<file path="src/rtl/hazard_stall_ctrl.sv">
// Pipeline stall/bubble controller: Tuse/Tnew RAW detection plus mult/div busy sequencing.
// Optional stall-cycle counter enabled by defining HAZARD_STALL_CNT_EN.
module hazard_stall_ctrl #(
  parameter int MULT_CYC = 5,
  parameter int DIV_CYC  = 10,
  parameter int CNT_W    = 4
) (
  input  logic        clk,
  input  logic        reset,
  input  logic [4:0]  D_rs,
  input  logic [4:0]  D_rt,
  input  logic [1:0]  D_rs_tuse,
  input  logic [1:0]  D_rt_tuse,
  input  logic        D_is_md,
  input  logic [4:0]  E_dst,
  input  logic [1:0]  E_tnew,
  input  logic [4:0]  M_dst,
  input  logic [1:0]  M_tnew,
  input  logic        E_md_start,
  input  logic        E_md_is_div,
  output logic        stall,
  output logic        F_pause,
  output logic        E_bubble,
  output logic        md_busy,
  output logic [31:0] stall_cnt
);

  localparam logic [CNT_W-1:0] MULT_LD = CNT_W'(MULT_CYC);
  localparam logic [CNT_W-1:0] DIV_LD  = CNT_W'(DIV_CYC);
  localparam logic [CNT_W-1:0] CNT_ONE = CNT_W'(1);

  typedef enum logic {
    IDLE = 1'b0,
    BUSY = 1'b1
  } state_t;

  state_t           state;
  state_t           state_nxt;
  logic [CNT_W-1:0] cnt;
  logic [CNT_W-1:0] cnt_nxt;

  logic stall_rs;
  logic stall_rt;
  logic stall_md;

  // A producer blocks the consumer only when its value arrives later than it is needed.
  function automatic logic raw_hazard(input logic [4:0] src,
                                      input logic [1:0] tuse,
                                      input logic [4:0] dst,
                                      input logic [1:0] tnew);
    return (src != 5'd0) && (dst == src) && (tuse < tnew);
  endfunction

  always_comb begin
    stall_rs = raw_hazard(D_rs, D_rs_tuse, E_dst, E_tnew) |
               raw_hazard(D_rs, D_rs_tuse, M_dst, M_tnew);
    stall_rt = raw_hazard(D_rt, D_rt_tuse, E_dst, E_tnew) |
               raw_hazard(D_rt, D_rt_tuse, M_dst, M_tnew);
    stall_md = D_is_md & (md_busy | E_md_start);
    stall    = stall_rs | stall_rt | stall_md;
  end

  assign F_pause  = stall;
  assign E_bubble = stall;

  always_ff @(posedge clk or negedge reset) begin
    if (!reset) begin
      state <= IDLE;
      cnt   <= '0;
    end else begin
      state <= state_nxt;
      cnt   <= cnt_nxt;
    end
  end

  // E/M/W never stall, so the busy count keeps running while D is held.
  always_comb begin
    state_nxt = state;
    cnt_nxt   = cnt;
    case (state)
      IDLE: begin
        if (E_md_start) begin
          cnt_nxt   = E_md_is_div ? DIV_LD : MULT_LD;
          state_nxt = BUSY;
        end
      end
      BUSY: begin
        cnt_nxt = cnt - CNT_ONE;
        if (cnt == CNT_ONE) begin
          state_nxt = IDLE;
        end
      end
      default: begin
        state_nxt = IDLE;
        cnt_nxt   = '0;
      end
    endcase
  end

  assign md_busy = (cnt != '0);

`ifdef HAZARD_STALL_CNT_EN
  logic [31:0] stall_cnt_q;

  always_ff @(posedge clk or negedge reset) begin
    if (!reset) begin
      stall_cnt_q <= 32'h0;
    end else if (stall) begin
      stall_cnt_q <= stall_cnt_q + 32'd1;
    end
  end

  assign stall_cnt = stall_cnt_q;
`else
  assign stall_cnt = 32'h0;
`endif

endmodule

</file>
<file path="config.mk">
export PLATFORM = ihp-sg13g2
export DESIGN_NAME = hazard_stall_ctrl
export DESIGN_NICKNAME = d
export VERILOG_FILES = /design/src/rtl/hazard_stall_ctrl.sv
export SDC_FILE = /design/constraint.sdc
export NUM_CORES = 1
export LEC_CHECK = 0
export CAP_MARGIN = 20
export CELL_PAD_IN_SITES_DETAIL_PLACEMENT = 0
export CELL_PAD_IN_SITES_GLOBAL_PLACEMENT = 1
export CORE_AREA = 18 18 81 84
export DETAILED_ROUTE_END_ITERATION = 12
export DIE_AREA = 0 0 99 102
export DONT_BUFFER_PORTS = 1
export PLACE_DENSITY_LB_ADDON = 0.08
export SLEW_MARGIN = 20
export SYNTH_ARGS = -nofsm -noshare
export SYNTH_HDL_FRONTEND = slang
export SYNTH_SLANG_ARGS = --single-unit
export TNS_END_PERCENT = 20
</file>
<file path="constraint.sdc">
create_clock -name clk -period 1 [get_ports clk]
set_input_delay 0.15 -clock clk [delete_from_list [all_inputs] [get_ports clk]]
set_output_delay 0.15 -clock clk [all_outputs]
set_load 0.005 [all_outputs]
</file>
==> flow_metrics.tcl, run 1 <==
set metrics [dict create \
    status "complete, no violations" \
    gpl.final_weighted_congestion 0.527 \
    grt_first_pass_wirelength_mm 4.75 \
    critPathLaunchType "register" \
    syn_to_final_growth_pct 2.47 \
    drc_violation_total_after_the_first_tritonroute_iteration 7 \
    fin_nets 154 \
    worst_pin_slew_ps 175 \
    top_level_ports 69 \
    ys_types 21 \
    synth_area_mm2 0.00132 \
    clock_sinks 5 \
    fmax_mhz 1120 \
    via_per_inst 5.12 \
    initial_core_util_pct 32.9 \
    critPathArrivalTime_ps 740 \
    portBuffers 0 \
    dieHeight_um 102 \
    firstDrtPassIters 2 \
    core_footprint_mm2 0.00401 \
    timing.final.crit_period_ps 889 \
    syn_avg_cell_area_um2 11.3 \
    power.static_leakage_nw 168 \
    crit_fanout 3 \
    detailed_place_hpwl_mm 2.92 \
    grt_usage_pct 4.55 \
    skew_ps 1.57 \
    cts-root-to-sink-buffers 2 \
    antenna_cells_inserted 0 \
    vdd_drop_max_v 0.00200 \
    vias 614 \
    insertion_delay_ps 140 \
    drt-total-wl_mm 3.21 \
    cts.clk_slew.worst_paths_ps 40 \
    post_cts_resized 0 \
    worstSetupEndpointType "primary output" \
    grt_max_degree 8 \
    setup_viol 0 \
    core.rowCount 17 \
    rr_endpoint "cnt[2]" \
    report.final.hold_viol_count 0 \
    layout.cells.most_common "tielo" \
    sequential_to_total_area_share_from_yosys_stat_pct 18.5 \
    cp.required_ps 850 \
    post_cts_setup_driven_buffer_insertion_count 0 \
    floorplan.tapcells 0 \
    synthesis.instances 117 \
    slew-limit-headroom_pct 93.0 \
    crit_type "reg2out" \
    setup_total_negative_slack_ps 0 \
    clk_root_buffer_cell "buf_2" \
    yosysWarnings 1 \
    timing.max_cap.violations 0 \
    ctsHoldBuffers 0 \
    drv_slew 0 \
    ys_ff_latch 5 \
    power-per-cell-area_mw_per_mm2 687 \
    antenna_violating_nets_post_route 0 \
    worst_hold_slack_ps 102 \
    layout_common_cells "tielo (32), xnor2_1 (14), nand2b_1 (11)" \
    layout_cell_share_with_drive_strength_beyond_1_pct 4.17 \
    average_detailed_routed_wire_length_per_instance_um 26.8 \
    min_period_over_period_pct 88.9 \
    number_of_antenna_violations_at_the_first_check_in_global_routing 0 \
    chipWidth_um 99 \
    r2r_start "cnt[0]" \
    vias_in_the_first_global_route 682 \
    worst-r2r-setup-slack_ps 260 \
    drv_fanout 0 \
    post-route-drc-count 0 \
    die_area_mm2 0.0101 \
    r2r_cells 4 \
    globalRoute.totalOverflow 0 \
    fillers 277 \
    cts_inserted_buffers 3 \
    clock_tree_from_tritoncts "done" \
    holdCritPathClass "in2async" \
    cts.htree.levels 1 \
]
==> flip-flops by register name, summed over array words and instances (netlist names) <==
signal  flops
cnt         4
state       1
==> metrics by stage <==
| stage | instance area, um^2 | total power, mW | utilization (%) | worst slack, ps | std cells |
|---|---|---|---|---|---|
| floorplan | 1550 | 0.759 | - | 119 | 148 |
| global placement | 1310 | 0.819 | 32.8 | 103 | 116 |
| detailed placement | 1310 | 0.805 | 32.8 | 101 | 116 |
| CTS | 1350 | 0.916 | 33.6 | 34.9 | 120 |
| global route | 1350 | 1.00 | 33.8 | -4.47 | 120 |
| finish | 1350 | 0.930 | 33.8 | 111 | 120 |
==> area by class of cell <==
type	instances	area [um^2]	area share [%]
sequential	5	245	18.1
timing repair buffer	2	14.5	1.07
inverter	6	32.7	2.41
clock inverter	1	5.44	0.402
clock buffer	3	27.2	2.01
tie	32	232	17.2
multi-input combinational	71	797	58.8
==> worst max path at each step <==
stage,from,end,slack [ps],cells after the start
after floorplan,D_rt[3],F_pause,120,6
after global placement,D_rt[3],F_pause,100,5
after detailed placement,D_rt[3],F_pause,100,5
after CTS,cnt[2],F_pause,30,4
after global routing,cnt[2],E_bubble,-4,4
final,cnt[2],F_pause,110,4
==> critical path: stages, from the launching register on <==
cell and delay (ps):
dfrbpq_1 190, nor3_2 130, nand2_1 70, nand2_1 50, nand3_1 170
==> synth_stat cells <==
cell type / n / share of area [%]
nand4_1: 2 / 1.6
a21o_1: 1 / 0.96
nand2b_1: 11 / 7.6
a22oi_1: 3 / 2.5
a21oi_1: 2 / 1.4
dfrbpq_1: 5 / 19
xnor2_1: 14 / 15
tielo: 1 / 0.55
nor4_2: 1 / 1.6
nand2_1: 4 / 2.2
nor3_1: 2 / 1.4
xor2_1: 7 / 7.7
nand3_1: 4 / 2.7
nor4_1: 6 / 4.9
o21ai_1: 7 / 4.8
and2_1: 2 / 1.4
nor2b_1: 2 / 1.4
nor2_1: 2 / 1.1
a221oi_1: 1 / 1.1
inv_1: 6 / 2.5
buf_1: 34 / 19
==> layer usage <==
| layer | part of all wire [%] | wire length, um | track usage (%) | vias to the layer above |
|---|---|---|---|---|
| Metal5 | 0 | 0 | 0 | - |
| Metal4 | 0.062 | 2 | 0 | 0 |
| Metal3 | 46 | 1490 | 7.58 | 2 |
| Metal2 | 54 | 1720 | 10.9 | 280 |
| Metal1 | - | - | - | 332 |
==> report_power, final <==
part,internal (mW),switching [mW]
registers,0.413,0.0517
clock network,0.0617,0.0485
logic,0.170,0.184
==> cell families (layout without fill, tap and decap cells) <==
family	count (synthesis)	after routing	share of synthesized area, %
xor+xnor	21	21	23.1
buf+inv	40	12	21.2
simple gates	36	36	26.0
compound gates	14	14	10.7
other cells	1	32	0.549
flops	5	5	18.5
Note: power is estimated with default switching activity, not from simulation.
==> run 2, diff against run 1 <==
==> constraint.sdc (replaced) <==
create_clock -name clk -period 0.9 [get_ports clk]
set_input_delay 0.135 -clock clk [delete_from_list [all_inputs] [get_ports clk]]
set_output_delay 0.135 -clock clk [all_outputs]
set_load 0.005 [all_outputs]
==> flow_metrics.tcl, run 2 (same netlist as run 1, synthesis figures left out) <==
set metrics [dict create \
    timing.max_cap.violations 0 \
    clock_sinks 5 \
    setup_slack_ps 22.3 \
    number_of_antenna_violations_at_the_first_check_in_global_routing 0 \
    drv_fanout 0 \
    core_footprint_mm2 0.00401 \
    min_period_over_period_pct 97.5 \
    cts.htree.levels 1 \
    floorplan.tapcells 0 \
    drv_slew 0 \
    insertion_delay_ps 150 \
    firstDrtPassIters 4 \
    post-route-drc-count 0 \
    antenna_violating_nets_post_route 0 \
    drt-total-wl_mm 3.28 \
    power-per-cell-area_mw_per_mm2 761 \
    grt_max_degree 8 \
    power.static_leakage_nw 164 \
    metal2_length_mm 1.80 \
    grt_usage_pct 4.61 \
    grt_first_pass_wirelength_mm 5.00 \
    detailed_place_hpwl_mm 2.91 \
    portBuffers 0 \
    final_cell_count_no_fill 123 \
    cp.required_ps 760 \
    most_common_cell_on_crit_path "nand2_1" \
    cts.clk_slew.worst_paths_ps 40 \
    max_ffs_per_register 4 \
    layout_cell_share_with_drive_strength_beyond_1_pct 9.76 \
    initial_core_util_pct 32.9 \
    skew_ps 4.83 \
    critPathSlowestCell "dfrbpq_2" \
    gpl.final_weighted_congestion 0.526 \
    rr_endpoint "cnt[3]" \
    clk_root_buffer_cell "buf_2" \
    top_level_ports 69 \
    holdCritPathClass "in2async" \
    report.power.total_mw 1.07 \
    top_register "cnt" \
    antenna_cells_inserted 0 \
    fillers 281 \
    cts_inserted_buffers 3 \
    timing.final.crit_period_ps 878 \
    layout_common_cells "tielo (32), xnor2_1 (14), nand2b_1 (11)" \
    final_core_utilization_pct 35.1 \
    vias 614 \
    worstSetupEndpointType "primary output" \
    crit_fanout 3 \
    status "complete, no violations" \
    worst_pin_slew_ps 147 \
    post-place-cells 118 \
    core.rowCount 17 \
    r2r_start "cnt[0]" \
    timing.critical_path.cells "nor3_2 -> nand2_1 -> nand2_1 -> nand3_1 -> buf_2" \
    via_per_inst 4.99 \
    fin_nets 157 \
    largest_registers "cnt: 4 flops, state: 1 flops" \
    route.metal3.wl_mm 1.48 \
    cts-root-to-sink-buffers 2 \
    rsz_0062_raised_after_global_routing "true" \
    detailroute.wirelength.metal4_um 7 \
    average_detailed_routed_wire_length_per_instance_um 26.7 \
    vdd_drop_max_v 0.00531 \
    crit_type "reg2out" \
    syn_to_final_growth_pct 6.46 \
    report.final.hold_viol_count 0 \
    chipWidth_um 99 \
    critPathArrivalTime_ps 740 \
    r2r_cells 5 \
    slew-limit-headroom_pct 94.1 \
    drc_violation_total_after_the_first_tritonroute_iteration 22 \
    critPathLaunchType "register" \
    layout.cells.most_common "tielo" \
    die_area_mm2 0.0101 \
    vias_in_the_first_global_route 713 \
    ctsHoldBuffers 0 \
    dieHeight_um 102 \
    setup_viol 0 \
    globalRoute.totalOverflow 0 \
    worst_slack_after_detailed_placement_ps -5.89 \
    clock_tree_from_tritoncts "done" \
    worst-r2r-setup-slack_ps 160 \
    critical_path.max_stage_delay_ps 190 \
    fmax_mhz 1140 \
    worst_hold_slack_ps 82.8 \
]
run 2: changes by cell type in the layout (fill, tap and decap cells not counted), sizes merged:
| cell | change |
|---|---|
| buf | +3 |
run 2: how the worst max path moves through the flow:
| stage | from | to | slack [ps] | depth (start not counted) |
|---|---|---|---|---|
| detailed placement | D_rt[3] | F_pause | -6 | 6 |
| floorplan | D_rt[3] | F_pause | 50 | 6 |
| global route | cnt[0] | E_bubble | -70 | 5 |
| finish | cnt[0] | F_pause | 20 | 5 |
| global placement | D_rt[3] | F_pause | -20 | 6 |
| CTS | M_dst[0] | F_pause | 1 | 6 |
run 2: per-layer routing:
layer	up-vias	part of all wire [%]	global-route usage [%]
Metal5	-	0	0
Metal4	0	0.21	0
Metal3	2	45	7.13
Metal2	274	55	11.8
Metal1	338	-	-
run 2: through the flow:
step / TNS (ps) / area (um^2)
floorplan: 0 / 1550
global placement: -61.1 / 1330
detailed placement: -17.6 / 1330
CTS: 0 / 1380
global route: -238 / 1410
finish: 0 / 1410
run 2: repair_timing:
action | 4_1_cts | 5_1_grt
resized for setup | 2 | 5
gates cloned | 0 | 0
pin swaps | 3 | 5
setup endpoints to repair | 3 | 4
setup buffers | 1 | 0
run 2: cell type report:
class / count / area, um^2 / share of cell area (%)
multi-input combinational: 71 / 818 / 58.2
sequential: 5 / 252 / 17.9
tie: 32 / 232 / 16.5
timing repair buffer: 5 / 38.1 / 2.71
inverter: 6 / 32.7 / 2.32
clock buffer: 3 / 27.2 / 1.94
clock inverter: 1 / 5.44 / 0.387
run 2: critical path: cells and delay by family (launching register included):
kind	cells	cell delay [ps]
buf+inv	1	110
flops	1	190
simple gates	4	300
run 2: power breakdown:
group / switching [mW] / internal, mW
clock network: 0.0565 / 0.0686
registers: 0.0667 / 0.476
logic: 0.202 / 0.200
==> run 3, diff against run 2 <==
--- a/config.mk
+++ b/config.mk
@@ -9,6 +9,7 @@
 export CELL_PAD_IN_SITES_DETAIL_PLACEMENT = 0
 export CELL_PAD_IN_SITES_GLOBAL_PLACEMENT = 1
 export CORE_AREA = 18 18 81 84
+export CTS_BUF_LIST = sg13g2_buf_4
 export DETAILED_ROUTE_END_ITERATION = 12
 export DIE_AREA = 0 0 99 102
 export DONT_BUFFER_PORTS = 1
==> flow_metrics.tcl, run 3 (same netlist as run 1, synthesis figures left out) <==
set metrics [dict create \
    status "complete, no violations" \
    final_cell_count_no_fill 125 \
    power-per-cell-area_mw_per_mm2 793 \
    use_metal3_pct 7.28 \
    clock_sinks 5 \
    drv_fanout 0 \
    average_detailed_routed_wire_length_per_instance_um 26.2 \
    use_metal4_pct 0 \
    worst_pin_slew_ps 148 \
    grt_max_degree 8 \
    vdd_drop_max_v 0.00691 \
    min_period_over_period_pct 97.9 \
    rsz_0062_raised_after_global_routing "true" \
    die_area_mm2 0.0101 \
    worst_hold_slack_ps 71.8 \
    cts-root-to-sink-buffers 2 \
    cts.htree.levels 1 \
    fmax_mhz 1140 \
    core.rowCount 17 \
    layout_cell_share_with_drive_strength_beyond_1_pct 8.80 \
    timing.final.crit_period_ps 881 \
    floorplan.tapcells 0 \
    post-place-cells 118 \
    gpl.final_weighted_congestion 0.526 \
    crit_fanout 3 \
    grt_util_metal2_pct 11.6 \
    grt_first_pass_wirelength_mm 5.03 \
    number_of_antenna_violations_at_the_first_check_in_global_routing 0 \
    drt-total-wl_mm 3.27 \
    power.static_leakage_nw 163 \
    globalRoute.totalOverflow 0 \
    fin_nets 159 \
    layout.cells.most_common "tielo" \
    post-route-drc-count 0 \
    dieHeight_um 102 \
    antenna_violating_nets_post_route 0 \
    portBuffers 0 \
    grt_most_used_layer "Metal2" \
    timing.critical_path.cells "nor3_2 -> nand2_1 -> nand2_1 -> nand3_1 -> buf_2" \
    largest_registers "cnt: 4 flops, state: 1 flops" \
    vias 628 \
    seqCellArea_um2 250 \
    crit_type "reg2out" \
    insertion_delay_ps 160 \
    critical_path.max_stage_delay_ps 190 \
    drc_violation_total_after_the_first_tritonroute_iteration 21 \
    layout_common_cells "tielo (32), xnor2_1 (14), nand2b_1 (11)" \
    firstDrtPassIters 4 \
    timing.max_cap.violations 0 \
    worstSetupEndpointType "primary output" \
    max_ffs_per_register 4 \
    core_footprint_mm2 0.00401 \
    detailed_place_hpwl_mm 2.91 \
    top_register "cnt" \
    drv_slew 0 \
    holdCritPathClass "in2async" \
    critPathLaunchType "register" \
    final_core_utilization_pct 35.8 \
    skew_ps 3.20 \
    area_taken_by_multi_input_logic_gates_um2 818 \
    clk_root_buffer_cell "buf_4" \
    chipWidth_um 99 \
    most_common_cell_on_crit_path "nand2_1" \
    initial_core_util_pct 32.9 \
    setup_total_negative_slack_ps 0 \
    ctsHoldBuffers 0 \
    grt_usage_pct 4.62 \
    critPathArrivalTime_ps 750 \
    cts.clk_slew.worst_paths_ps 30 \
    cp.required_ps 760 \
    top_level_ports 69 \
    setup_viol 0 \
    syn_to_final_growth_pct 8.65 \
    vias_in_the_first_global_route 717 \
    report.final.hold_viol_count 0 \
    cts_inserted_buffers 3 \
    fillers 276 \
    antenna_cells_inserted 0 \
    slew-limit-headroom_pct 94.1 \
    via_per_inst 5.02 \
    clock_tree_from_tritoncts "done" \
    critPathSlowestCell "dfrbpq_2" \
]
run 3: worst paths after layout:
path | start | end | slack [ps] | depth (start not counted)
setup / recovery | cnt[0] | F_pause | 20 | 5
min in group clk | E_md_start | state | 100 | 2
max in group asynchronous | reset | state | 810 | 0
setup reg to reg | cnt[1] | cnt[2] | 120 | 5
hold reg to reg | state | cnt[1] | 360 | 2
hold / removal | reset | cnt[0] | 70 | 0
run 3: per-layer routing:
metal	share of wire, %	wire length (um)
Metal2	54	1770
Metal3	45	1470
Metal4	0.95	31
Metal5	0	0
run 3: report_power, final:
group,switching [mW],internal [mW]
clock network,0.0576,0.124
logic,0.209,0.212
registers,0.0616,0.473
run 3: worst max-delay path, delay by kind of cell (launching register included):
family	cells	cell delay, ps
simple gates	4	300
buf+inv	1	110
flops	1	190
run 3: cell type report:
cell class | count | share of cell area (%)
Multi-Input combinational cell | 71 | 57.0
Sequential cell | 5 | 17.4
Tie cell | 32 | 16.2
Timing Repair Buffer | 7 | 3.67
Clock buffer | 3 | 3.03
Inverter | 6 | 2.28
Clock inverter | 1 | 0.379
run 3: timing repair:
item	in CTS	in global routing
cloned	0	0
endpoints found under the hold margin	0	0
setup buffers	3	0
setup endpoints to repair	3	4
gates resized for setup	2	4
pin swaps	5	4
run 3: metrics by stage:
step                area (um^2)  setup WS, ps  total power, mW
floorplan                  1550          49.0            0.844
global placement           1330         -20.4            0.913
detailed placement         1330         -5.89            0.900
CTS                        1410         -4.14             1.13
global route               1440         -69.6             1.23
finish                     1440          19.0             1.14
